`src/rtl/risc_pkg.sv`:
```
// Shared definitions for the 16-bit RISC core front end: fetch state encodings,
// PC width and reset vector.
package risc_pkg;

    localparam int PC_WIDTH   = 16;
    localparam int INST_WIDTH = 16;
    localparam logic [PC_WIDTH-1:0] RESET_PC = 16'h0000;

    typedef enum logic [2:0] {
        IDLE    = 3'd0,
        REQ     = 3'd1,
        HOLD    = 3'd2,
        DISCARD = 3'd3,
        FAULT   = 3'd4
    } fetch_state_e;

endpackage

```
`src/rtl/fetch_watchdog.sv`:
```
// Counts consecutive ack-less cycles of an outstanding instruction read and flags
// the cycle in which the limit is reached. Only instantiated under FETCH_TIMEOUT_EN.
module fetch_watchdog #(
    parameter int unsigned TIMEOUT_CYCLES = 15
) (
    input  logic I_clk,
    input  logic I_rst,
    input  logic I_clear,
    input  logic I_active,
    input  logic I_ack,
    output logic O_expired
);

    localparam int unsigned CNT_W = (TIMEOUT_CYCLES < 16) ? 4 : $clog2(TIMEOUT_CYCLES + 1);

    logic [CNT_W-1:0] count_q;
    logic [CNT_W-1:0] count_d;

    // Clear on (re)entry to a waiting state, otherwise count cycles without ack
    always_comb begin
        count_d = count_q;
        if (I_clear) begin
            count_d = {CNT_W{1'b0}};
        end else if (I_active && !I_ack) begin
            count_d = count_q + CNT_W'(1);
        end else begin
            count_d = count_q;
        end
    end

    // Counter register
    always_ff @(posedge I_clk or posedge I_rst) begin
        if (I_rst) begin
            count_q <= {CNT_W{1'b0}};
        end else begin
            count_q <= count_d;
        end
    end

    // The current cycle is the TIMEOUT_CYCLES-th one without ack
    assign O_expired = I_active && !I_ack && (count_q == CNT_W'(TIMEOUT_CYCLES - 1));

endmodule

```
`src/rtl/inst_fetch.sv`:
```
// Instruction fetch stage: owns the PC, reads instruction memory over req/ack and
// holds each word for the decoder. Optional read timeout under FETCH_TIMEOUT_EN.
module inst_fetch #(
    parameter int PC_WIDTH = risc_pkg::PC_WIDTH,
    parameter logic [PC_WIDTH-1:0] RESET_PC = risc_pkg::RESET_PC
`ifdef FETCH_TIMEOUT_EN
    ,parameter int unsigned TIMEOUT_CYCLES = 15
`endif
) (
    input  logic                            I_clk,
    input  logic                            I_rst,
    input  logic                            I_en,
    input  logic                            I_mem_ack,
    input  logic [risc_pkg::INST_WIDTH-1:0] I_mem_rdata,
    input  logic                            I_dec_ready,
    input  logic                            I_branch_en,
    input  logic [PC_WIDTH-1:0]             I_branch_target,
    output logic                            O_mem_req,
    output logic [PC_WIDTH-1:0]             O_mem_addr,
    output logic [risc_pkg::INST_WIDTH-1:0] O_inst,
    output logic                            O_inst_valid,
    output logic [PC_WIDTH-1:0]             O_pc,
    output logic                            O_fault
);

    import risc_pkg::*;

    fetch_state_e            state_q, state_d;
    logic [PC_WIDTH-1:0]     pc_q, pc_d;
    logic                    mem_req_q, mem_req_d;
    logic [PC_WIDTH-1:0]     mem_addr_q, mem_addr_d;
    logic [INST_WIDTH-1:0]   inst_q, inst_d;
    logic                    inst_valid_q, inst_valid_d;
    logic [PC_WIDTH-1:0]     out_pc_q, out_pc_d;
    logic                    fault_q, fault_d;
    logic [PC_WIDTH-1:0]     redirect_pc_s;
    logic                    expired_s;

    assign redirect_pc_s = I_branch_en ? I_branch_target : pc_q;

    // Next-state, PC and registered-output logic; a branch always overrides the PC
    always_comb begin
        state_d      = state_q;
        pc_d         = pc_q;
        mem_req_d    = mem_req_q;
        mem_addr_d   = mem_addr_q;
        inst_d       = inst_q;
        inst_valid_d = inst_valid_q;
        out_pc_d     = out_pc_q;
        fault_d      = fault_q;
        case (state_q)
            IDLE: begin
                pc_d = redirect_pc_s;
                if (I_en) begin
                    state_d    = REQ;
                    mem_req_d  = 1'b1;
                    mem_addr_d = redirect_pc_s;
                end else begin
                    state_d = IDLE;
                end
            end
            HOLD: begin
                if (I_branch_en || I_dec_ready) begin
                    pc_d         = redirect_pc_s;
                    inst_valid_d = 1'b0;
                    if (I_en) begin
                        state_d    = REQ;
                        mem_req_d  = 1'b1;
                        mem_addr_d = redirect_pc_s;
                    end else begin
                        state_d = IDLE;
                    end
                end else begin
                    state_d = HOLD;
                end
            end
            REQ: begin
                if (I_mem_ack && I_branch_en) begin
                    pc_d       = I_branch_target;
                    mem_addr_d = I_branch_target;
                    state_d    = REQ;
                end else if (I_mem_ack) begin
                    inst_d       = I_mem_rdata;
                    out_pc_d     = mem_addr_q;
                    inst_valid_d = 1'b1;
                    pc_d         = pc_q + PC_WIDTH'(1);
                    mem_req_d    = 1'b0;
                    state_d      = HOLD;
                end else if (expired_s) begin
                    fault_d      = 1'b1;
                    mem_req_d    = 1'b0;
                    inst_valid_d = 1'b0;
                    state_d      = FAULT;
                end else if (I_branch_en) begin
                    pc_d    = I_branch_target;
                    state_d = DISCARD;
                end else begin
                    state_d = REQ;
                end
            end
            DISCARD: begin
                // A branch arriving together with the stale ack still retires the discard
                pc_d = redirect_pc_s;
                if (I_mem_ack) begin
                    if (I_en) begin
                        state_d    = REQ;
                        mem_addr_d = redirect_pc_s;
                    end else begin
                        state_d   = IDLE;
                        mem_req_d = 1'b0;
                    end
                end else if (expired_s) begin
                    fault_d      = 1'b1;
                    mem_req_d    = 1'b0;
                    inst_valid_d = 1'b0;
                    state_d      = FAULT;
                end else begin
                    state_d = DISCARD;
                end
            end
            FAULT: begin
                state_d      = FAULT;
                mem_req_d    = 1'b0;
                inst_valid_d = 1'b0;
            end
            default: begin
                state_d      = IDLE;
                mem_req_d    = 1'b0;
                inst_valid_d = 1'b0;
            end
        endcase
    end

`ifdef FETCH_TIMEOUT_EN
    logic wd_clear_s;
    logic wd_active_s;

    assign wd_clear_s  = ((state_d == REQ) && ((state_q != REQ) || I_mem_ack))
                       || ((state_d == DISCARD) && (state_q != DISCARD));
    assign wd_active_s = (state_q == REQ) || (state_q == DISCARD);

    fetch_watchdog #(
        .TIMEOUT_CYCLES (TIMEOUT_CYCLES)
    ) u_watchdog (
        .I_clk     (I_clk),
        .I_rst     (I_rst),
        .I_clear   (wd_clear_s),
        .I_active  (wd_active_s),
        .I_ack     (I_mem_ack),
        .O_expired (expired_s)
    );
`else
    assign expired_s = 1'b0;
`endif

    // State, PC and output registers
    always_ff @(posedge I_clk or posedge I_rst) begin
        if (I_rst) begin
            state_q      <= IDLE;
            pc_q         <= RESET_PC;
            mem_req_q    <= 1'b0;
            mem_addr_q   <= RESET_PC;
            inst_q       <= {INST_WIDTH{1'b0}};
            inst_valid_q <= 1'b0;
            out_pc_q     <= {PC_WIDTH{1'b0}};
            fault_q      <= 1'b0;
        end else begin
            state_q      <= state_d;
            pc_q         <= pc_d;
            mem_req_q    <= mem_req_d;
            mem_addr_q   <= mem_addr_d;
            inst_q       <= inst_d;
            inst_valid_q <= inst_valid_d;
            out_pc_q     <= out_pc_d;
            fault_q      <= fault_d;
        end
    end

    assign O_mem_req    = mem_req_q;
    assign O_mem_addr   = mem_addr_q;
    assign O_inst       = inst_q;
    assign O_inst_valid = inst_valid_q;
    assign O_pc         = out_pc_q;
    assign O_fault      = fault_q;

endmodule

```
`config.mk`:
```
export PLATFORM = asap7
export DESIGN_NAME = inst_fetch
export DESIGN_NICKNAME = d
export VERILOG_FILES = /design/src/rtl/risc_pkg.sv /design/src/rtl/fetch_watchdog.sv /design/src/rtl/inst_fetch.sv
export SDC_FILE = /design/constraint.sdc
export NUM_CORES = 1
export LEC_CHECK = 0
export BUFFER_PORTS_ARGS = -buffer_cell BUFx4_ASAP7_75t_R
export CAP_MARGIN = 20
export CORE_ASPECT_RATIO = 1.4
export CORE_MARGIN = 1
export CORE_UTILIZATION = 56
export CORNER = WC
export DETAILED_ROUTE_END_ITERATION = 8
export PLACE_DENSITY_LB_ADDON = 0.1
export SYNTH_ARGS = -nofsm -noshare
export SYNTH_HDL_FRONTEND = slang
export SYNTH_SLANG_ARGS = --single-unit
```
`constraint.sdc`:
```
# times in ps, capacitances in fF
create_clock -name I_clk -period 460 [get_ports I_clk]
set_clock_uncertainty 10 [all_clocks]
set_input_delay 46 -clock I_clk [delete_from_list [all_inputs] [get_ports I_clk]]
set_output_delay 46 -clock I_clk [all_outputs]
set_load 2 [all_outputs]
```
Word level (Yosys, flattened, before mapping)

Index checks and enable logic that the tools add are counted.

Output and inout port bits: 51
Register bits after elaboration: 69

Eq/ne operators: 10
Add/subtract/negate cells: 1
Bitwise operators: 2
Multiplexer cells: 28
Reductions and logical operators: 11

Operators with widths:

| cell                  | number |
|---|---|
| $mux 16               | 8 |
| $pmux 16 s4           | 1 |
| $pmux 16 s3           | 1 |
| $add 16x1->16 const B | 1 |
| $pmux 3 s5            | 1 |
| $ne 2x2->1 const B    | 6 |
| $mux 1                | 10 |
| $reduce_and 4->1      | 2 |
| $eq 3x2->1 const B    | 2 |
| $mux 2                | 3 |
| $mux 3                | 2 |
| $reduce_and 5->1      | 1 |
| $pmux 1 s4            | 1 |
| $reduce_bool 4->1     | 1 |
| $eq 3x1->1 const B    | 1 |
| $eq 3x3->1 const B    | 1 |
| $logic_not 3->1       | 1 |
| $pmux 1 s3            | 1 |
| $reduce_and 3->1      | 1 |
| $reduce_bool 3->1     | 1 |
| $not 1->1             | 2 |
| $reduce_and 2->1      | 1 |
| $reduce_or 2->1       | 1 |
| $logic_and 1x1->1     | 1 |
| $logic_or 1x1->1      | 1 |

Logic depth before layout (Yosys ltp)

Gate-level depths: netlist of run 1.

Word-level depth: 4
Depth in mapped cells: 7

Worst setup path before layout of run 1

Ideal clock, no wire load.

Path kind: reg-to-reg
Start: reg pc_q[4]
End: reg pc_q[12]
Required time: 437.0 ps
Library setup time: 13.0 ps
Arrival time: 410.4 ps
Slack: 26.7 ps
Stages on the path, launching flop included: 6
Period minus slack after synthesis: 433.3 ps
Cell sequence: DFFASRHQNx1 OR5x1 OR5x1 OR2x2 AND3x1 AO221x1

Word-level cells in the longest chain between the ends: 4

Ends and longest elaborated chain:

| element                | RTL line          | source |
|---|---|---|
| start, declared        | inst_fetch.sv:29  | `logic [PC_WIDTH-1:0] pc_q, pc_d;` |
| start signal, assigned | inst_fetch.sv:169 | `pc_q <= pc_d;` |
| $add 16x1->16          | inst_fetch.sv:86  | `pc_d = pc_q + PC_WIDTH'(1);` |
| $mux 16                | inst_fetch.sv:82  | `end else if (I_mem_ack) begin` |
| $mux 16                | inst_fetch.sv:78  | `if (I_mem_ack && I_branch_en) begin` |
| $pmux 16 s3            | inst_fetch.sv:51  | `case (state_q)` |

No other way between the ends.
A chain may end at the register's enable or synchronous reset.

Final worst setup path of run 1

Start: reg state_q[1]
End: reg pc_q[15]

Word-level cells in the longest chain between the ends: 4
Elaborated cells between the ends (all ways): 9

Ends and longest elaborated chain:

| element                                       | RTL line          | source |
|---|---|---|
| start, declared                               | inst_fetch.sv:28  | `fetch_state_e state_q, state_d;` |
| start signal, assigned                        | inst_fetch.sv:168 | `state_q <= state_d;` |
| $eq 3x2->1 or $logic_not 3->1 (tied branches) | inst_fetch.sv:51  |  |
| $reduce_or 2->1 (no source line)              | --                |  |
| $reduce_bool 3->1 (no source line)            | --                |  |
| $reduce_and 2->1 (no source line)             | --                |  |

Several ways; a longest one is shown, not always the timed one.

==> out/metrics.csv, run 1 <==
metric,value,unit
grt_use_m4,2.47,%
leakage,703,nW
post_cts_resized,0,
period_share,97.9,%
grt_max_degree,42,
antenna_cells,0,
finalCoreUtilization,75.2,%
vias_per_cell,6.22,
core,97.8,µm²
place_congestion,0.529,
netlist_instances,415,
rr_worst_depth,6,
synth-seq-cells,69,
fmax,2.22,GHz
drv_cap,0,
grt-busiest-layer,M2,
numPortBuffers,87,
path_clk_slew,36,ps
crit_fanout,13,
die_height,13.9,µm
hold-path-endpoint,O_inst[15],
die_area,145,µm²
fin_nets,630,
p_sw_share,35.5,%
clkPwrFrac,13.2,%
syn2layout_area_growth,30.8,%
wl_m4,105,µm
drtIter0Drc,111,
m2_usage,21.8,%
ant_nets,0,
io_pins,89,
hold_violations,0,
via_count,4251,
use_m3,21.4,%
dp_hpwl,892,µm
crit_start,state_q[1],
cts_buffers,9,
min-delay-start,I_mem_rdata[15],
ir_worst_vdd,4.62,mV
status,finished clean,
worstMarginPinSlew,180,ps
clockRootBuffer,BUFx4,
slew_violations,0,
r2r-end,pc_q[15],
setup-tns-final,0,ps
hold_class,in2reg,
required,515,ps
start_util,57.5,%
cp-end-kind,register,
setup_viol,0,
cts_tree,built,
path_class,reg2reg,
slew_headroom,43.8,%
drt_wl_total,1140,µm
yosys_warnings,1,
drc,0,
pwr-share-comb,50.2,%
hold_slack,6.61,ps
fp.dieW,10.5,µm
gr-total-overflow,0,
p_per_area,10100,nW/µm²
cp.arrival,505,ps
synthesis.area,56.2,µm²
period_needed,450,ps
internal_power,479,µW
syn_area_per_cell,0.135,µm²
p_switching,263,µW
htreeDepth,3,
ys_types,30,
wl_m3,600,µm
std_cell_rows,43,
clock_sinks,69,
cts_buffer_depth,2,
grt_usage,10.1,%
firstDrtPassIters,4,
clk_latency,92,ps
wl_m2,387,µm
grt_pass1_vias,4081,
wl_per_cell,1.66,µm
drive_gt1_share,39.2,%
reg2reg_from,state_q[1],
grt_pass1_wl,1900,µm
ys_seq_area_share,46.5,%
p_seq_share,36.5,%
cp-start-kind,register,
worst-r2r-setup-slack,10,ps
worstHoldPathCells,3,
[worst max path at each step]
stage               end  slack (ps)  cells past startpoint
2_1_floorplan  pc_q[12]          27                      5
3_3_place_gp   pc_q[15]          22                      6
3_5_place_dp   pc_q[15]          14                      6
4_1_cts        pc_q[15]          11                      6
5_1_grt        pc_q[15]        -0.8                      6
6_report       pc_q[15]          10                      6
[power by group through the flow]
stage	sequential, mW	combinational [mW]	clock, mW
final	0.271	0.373	0.0984
after global routing	0.276	0.392	0.103
after CTS	0.272	0.374	0.0984
after detailed placement	0.276	0.372	0
after global placement	0.274	0.369	0
after floorplan	0.272	0.246	0
[cells in the final DEF, fill, tap and decap left out, types with 8 or more instances in the layout]
master	Yosys	layout
BUFx4	0	96
DFFASRHQNx1	69	69
TIEHIx1	1	69
INVx1	70	69
NAND2x1	44	44
OA21x2	40	40
OR2x2	34	34
BUFx2	22	28
AO21x1	25	25
AND4x1	18	18
AOI21x1	17	17
OR4x1	9	9
OR3x1	9	9
AND2x2	8	8
[sequential cells by signal, indices dropped and copies added, names as in the netlist]
register      count
O_inst           16
O_inst_valid      1
O_mem_addr       16
O_mem_req         1
O_pc             16
pc_q             16
state_q           3
[synth_stat cells, drive strengths merged]
cell	n	share of area, %
INV	70	5.4
DFFASRHQN	69	47
NAND2	44	6.8
OA21	40	7.3
OR2	34	5.3
AO21	25	3.9
BUF	25	3.3
AND4	18	3.3
AOI21	17	3.5
OR3	9	1.4
OR4	9	1.6
AND2	8	1.2
AO32	7	1.5
NOR2	7	1.1
AND3	6	0.93
OA211	6	1.2
AO22	4	0.96
AO221	3	0.78
AO31	2	0.83
OA31	2	0.78
OAI22	2	0.52
OR5	2	0.42
AO222	1	0.31
AOI211	1	0.31
AOI22	1	0.26
NOR3	1	0.29
TIEHI	1	0.078
TIELO	1	0.078
[kinds of logic (layout without fill, tap and decap cells)]
| logic type | after synthesis | count (layout) | synth area share [%] |
|---|---|---|---|
| compound gates | 111 | 111 | 22.1 |
| buf+inv | 95 | 209 | 8.77 |
| flops | 69 | 69 | 46.5 |
| other cells | 2 | 70 | 0.156 |
| simple gates | 138 | 138 | 22.4 |
[timing repair]
| action | in CTS | in global routing |
|---|---|---|
| setup buffers | 0 | 1 |
| setup endpoints to repair | 0 | 1 |
| endpoints found under the hold margin | 35 | 0 |
| hold buffers | 4 | 0 |
[routing by layer]
metal | part of all wire, % | up-vias
M1 | - | 1663
M2 | 34 | 2260
M3 | 53 | 274
M4 | 9.2 | 54
M5 | 3.9 | 0
M6 | 0 | 0
M7 | 0 | -
[stage by stage]
stage	instances	power, mW	worst slack, ps	area (µm²)
finish	683	0.743	9.80	73.5
global route	683	0.771	-0.811	73.5
CTS	682	0.744	10.6	73.5
detailed placement	662	0.648	14.4	71.4
global placement	662	0.643	22.1	71.4
floorplan	483	0.518	26.7	59.2
[area by class of cell]
cell class	instances	area (µm²)
Inverter	70	3.09
Clock buffer	12	1.40
Timing Repair Buffer	123	11.9
Fill cell	535	24.3
Sequential cell	69	26.2
Tap cell	86	2.51
Clock inverter	4	0.350
Multi-Input combinational cell	249	25.0
Tie cell	70	3.06
[critical path: stages (launching register included)]
cell and delay (ps):
DFFASRHQNx1 116, BUFx2 59, AND2x2 38, AND4x1 60
BUFx3 50, AND3x1 47, AO221x1 40
Note: power is estimated with default switching activity, not from simulation.
==> run 2: changes to the inputs <==
clock period = 480 ps   (was 460 ps; I/O delays follow)
==> run 2 against run 1 <==
Maximum frequency is 2.9% lower. Sequential power is 4% lower. Core utilization is 0.39 points lower. Design area is 0.52% lower. Hold slack worse by 1.3 ps. Critical path depth stayed put. Via count is 2.0% higher. Worst setup slack better by 6.6 ps. Sequential share of layout area is 0.18 points higher. Wire length is 3.9% higher. Global-route usage is 0.21 points higher.
==> out/metrics.csv, run 2 (synthesis gave the netlist of run 1 again) <==
metric,value,unit
status,finished clean,
rsz0062_at_grt,false,
worst-r2r-setup-slack,16,ps
cts_buffers,9,
htreeDepth,3,
grt_pass1_vias,4085,
start_util,57.5,%
wl_m3,629,µm
final_common_cell,BUFx4,
dp_hpwl,921,µm
drv_cap,0,
grt_usage,10.4,%
wl_per_cell,1.75,µm
cp-start-kind,register,
placed_cells,657,
worstPathCellList,BUFx2 > AND2x2 > AND4x1 > BUFx6f > BUFx6f > OA21x2,
firstDrtPassIters,4,
die_area,145,µm²
hold_violations,0,
finalCoreUtilization,74.8,%
fmax,2.16,GHz
grt_use_m4,2.94,%
crit_start,state_q[1],
slew_violations,0,
m2_usage,21.4,%
drt_wl_total,1180,µm
hold_buffers,2,
rr_worst_depth,6,
post_cts_resized,0,
die_height,13.9,µm
cpMostUsedCell,BUFx6f,
p_per_area,9780,nW/µm²
dpl_cell_area,71.0,µm²
cp-end-kind,register,
via_count,4334,
place_congestion,0.524,
gr-total-overflow,0,
reg2reg_from,state_q[1],
leakage,697,nW
syn2layout_area_growth,30.1,%
fin_nets,623,
setup-tns-final,0,ps
final_cells,676,
std_cell_rows,43,
slowest_stage,DFFASRHQNx1,
antenna_cells,0,
ant_nets,0,
worstMarginPinSlew,205,ps
required,532,ps
numPortBuffers,87,
grt_max_degree,46,
grt_pass1_wl,1940,µm
final_cell_mix,"BUFx4 (96), DFFASRHQNx1 (69), TIEHIx1 (69), INVx1 (69), NAND2x1 (44)",
io_pins,89,
vias_per_cell,6.41,
grt-busiest-layer,M3,
wl_m4,104,µm
cts_tree,built,
cpPeakStageDelay,118,ps
design_area,73.1,µm²
ir_worst_vdd,4.77,mV
clk_latency,92,ps
fp.dieW,10.5,µm
cts_buffer_depth,2,
hold_class,in2async,
drive_gt1_share,38.5,%
drc,0,
r2r-end,O_pc[10],
total_power,716,µW
fillers,563,
use_m3,22.4,%
drtIter0Drc,95,
wl_m2,398,µm
crit_fanout,22,
setup_viol,0,
clock_sinks,69,
cp.arrival,515,ps
path_class,reg2reg,
post-cts-setup-buffers,0,
core,97.8,µm²
slew_headroom,35.8,%
period_share,96.6,%
path_clk_slew,34,ps
clockRootBuffer,BUFx4,
period_needed,464,ps
run 2: worst max-delay path by stage:
stage	endpoint	depth (start not counted)	slack (ps)
after floorplan	pc_q[12]	5	47
after global routing	O_pc[10]	6	7
after CTS	O_pc[8]	6	21
after detailed placement	O_pc[8]	6	25
after global placement	pc_q[15]	6	36
final	O_pc[10]	6	16
run 2: critical path, delay by kind of cell (launching register included):
family                 cells  cell delay (ps)
buffers and inverters      3              153
DFF                        1              118
AOI/OAI and AO/OA          1               40
and+or+nand+nor            2              107
run 2: metal layers:
| metal | share of wire, % | up-vias |
|---|---|---|
| M7 | 0 | - |
| M3 | 53 | 262 |
| M5 | 4.1 | 0 |
| M1 | - | 1649 |
| M2 | 34 | 2364 |
| M6 | 0 | 0 |
| M4 | 8.8 | 59 |
run 2: where the power goes:
| part | total (mW) | leakage [nW] | switching, mW | internal [mW] |
|---|---|---|---|---|
| registers | 0.261 | 178 | 0.0399 | 0.221 |
| logic | 0.356 | 487 | 0.164 | 0.191 |
| clock network | 0.0986 | 32.4 | 0.0460 | 0.0525 |
run 2: layout make-up:
| class | instances | area [µm²] | area share (%) |
|---|---|---|---|
| Tie cell | 70 | 3.06 | 4.19 |
| Inverter | 70 | 3.09 | 4.23 |
| Clock inverter | 2 | 0.160 | 0.219 |
| Sequential cell | 69 | 26.2 | 35.8 |
| Clock buffer | 14 | 1.72 | 2.35 |
| Multi-Input combinational cell | 249 | 25.0 | 34.2 |
| Tap cell | 86 | 2.51 | 3.43 |
| Timing Repair Buffer | 116 | 11.4 | 15.6 |
run 2: stage by stage:
stage,hold WS [ps],setup WS [ps]
CTS,2.50,21.3
finish,5.28,16.4
global placement,82.7,36.3
detailed placement,84.3,25.3
global route,5.98,7.49
floorplan,48.0,46.7
==> run 3: changes to the inputs <==
CORE_UTILIZATION = 60   (was 56)
clock period = 560 ps   (was 480 ps; I/O delays follow)
==> run 3 against run 2 <==
Clock power down 25%. Sequential share of layout area up 0.85 points. Design area down 2.3%. Register-to-register slack better by 64 ps. Sequential power down 13%.
==> out/metrics.csv, run 3 (synthesis gave the netlist of run 1 again) <==
metric,value,unit
drive_gt1_share,37.0,%
start_util,61.2,%
io_pins,89,
slew_headroom,16.3,%
p_sw_share,36.2,%
gr-total-overflow,0,
fillers,490,
clockRootBuffer,BUFx4,
numPortBuffers,87,
grt_pass1_vias,4078,
cts_buffer_depth,2,
drv_cap,0,
die_area,137,µm²
required,618,ps
wl_per_cell,1.73,µm
seq_area,26.2,µm²
p_switching,215,µW
drt_wl_total,1140,µm
final_cell_mix,"BUFx4 (96), DFFASRHQNx1 (69), TIEHIx1 (69), INVx1 (69), NAND2x1 (44)",
firstDrtPassIters,4,
core,91.9,µm²
die_height,13.5,µm
status,finished clean,
multi_input_area,25.0,µm²
total_power,596,µW
fmax,2.09,GHz
htreeDepth,3,
post_cts_resized,0,
grt_pass1_wl,1880,µm
cts_buffers,9,
cp-end-kind,register,
period_needed,479,ps
slew_violations,0,
worstMarginPinSlew,268,ps
hold_class,in2reg,
pwr-share-comb,49.7,%
clk_latency,91,ps
clock_sinks,69,
antenna_cells,0,
rr_worst_depth,6,
internal_power,379,µW
fp.dieW,10.2,µm
dp_hpwl,875,µm
path_clk_slew,35,ps
drc,0,
grt_usage,10.7,%
setup_viol,0,
crit_fanout,54,
ant_nets,0,
grt_max_degree,58,
final_common_cell,BUFx4,
path_class,reg2reg,
post-cts-setup-buffers,0,
drtIter0Drc,82,
cp.arrival,537,ps
hold_violations,0,
cts_tree,built,
worstHoldPathCells,2,
leakage,660,nW
cp-start-kind,register,
setup-tns-final,0,ps
syn2layout_area_growth,27.1,%
clkPwrFrac,12.4,%
period_share,85.6,%
p_per_area,8340,nW/µm²
std_cell_rows,42,
vias_per_cell,6.46,
via_count,4262,
p_seq_share,37.9,%
ir_worst_vdd,3.26,mV
fin_nets,609,
hold_slack,10.6,ps
rsz0062_at_grt,false,
place_congestion,0.539,
hold_buffers,1,
## run 3: stage by stage
step	cell area (µm²)	cells	setup slack (ps)	util, %
5_1_grt	71.4	660	65.9	77.8
3_3_place_gp	69.7	642	87.0	75.9
4_1_cts	71.4	659	80.4	77.7
6_report	71.4	660	80.5	77.8
3_5_place_dp	69.7	642	79.9	75.9
2_1_floorplan	59.2	483	127	-
## run 3: area by class of cell
cell class / instances / share of cell area [%]
Multi-Input combinational cell: 249 / 35.0
Sequential cell: 69 / 36.6
Clock buffer: 11 / 1.63
Timing Repair Buffer: 102 / 14.1
Tie cell: 70 / 4.29
Inverter: 70 / 4.33
Clock inverter: 5 / 0.592
Tap cell: 84 / 3.43
## run 3: critical path, cell delays in order (launching register included)
cell and delay (ps):
DFFASRHQNx1 120, BUFx2 59, AND2x2 38, AND4x1 67, BUFx6f 74, AO22x1 49
AO22x1 33
## run 3: path summary, 6_finish.rpt
path / slack, ps / end / start
min: 11 / pc_q[2] / I_branch_target[2]
min reg2reg: 83 / O_mem_addr[15] / O_mem_addr[15]
min in group asynchronous: 22 / O_inst[1] / I_rst
max reg2reg: 81 / pc_q[0] / state_q[1]
max: 81 / pc_q[0] / state_q[1]
max in group asynchronous: 355 / O_inst[8] / I_rst
## run 3: layer usage
metal	wire [µm]	GRT usage [%]
M2	350	22.7
M3	604	22.7
M4	139	3.54
M5	49	3.61
M6	0	0
M7	0	0
## run 3: power groups by stage
stage	Combinational (mW)	Sequential, mW	Clock [mW]
floorplan	0.202	0.224	0
global placement	0.292	0.228	0
detailed placement	0.296	0.229	0
CTS	0.297	0.226	0.0743
global route	0.311	0.229	0.0778
finish	0.296	0.226	0.0738
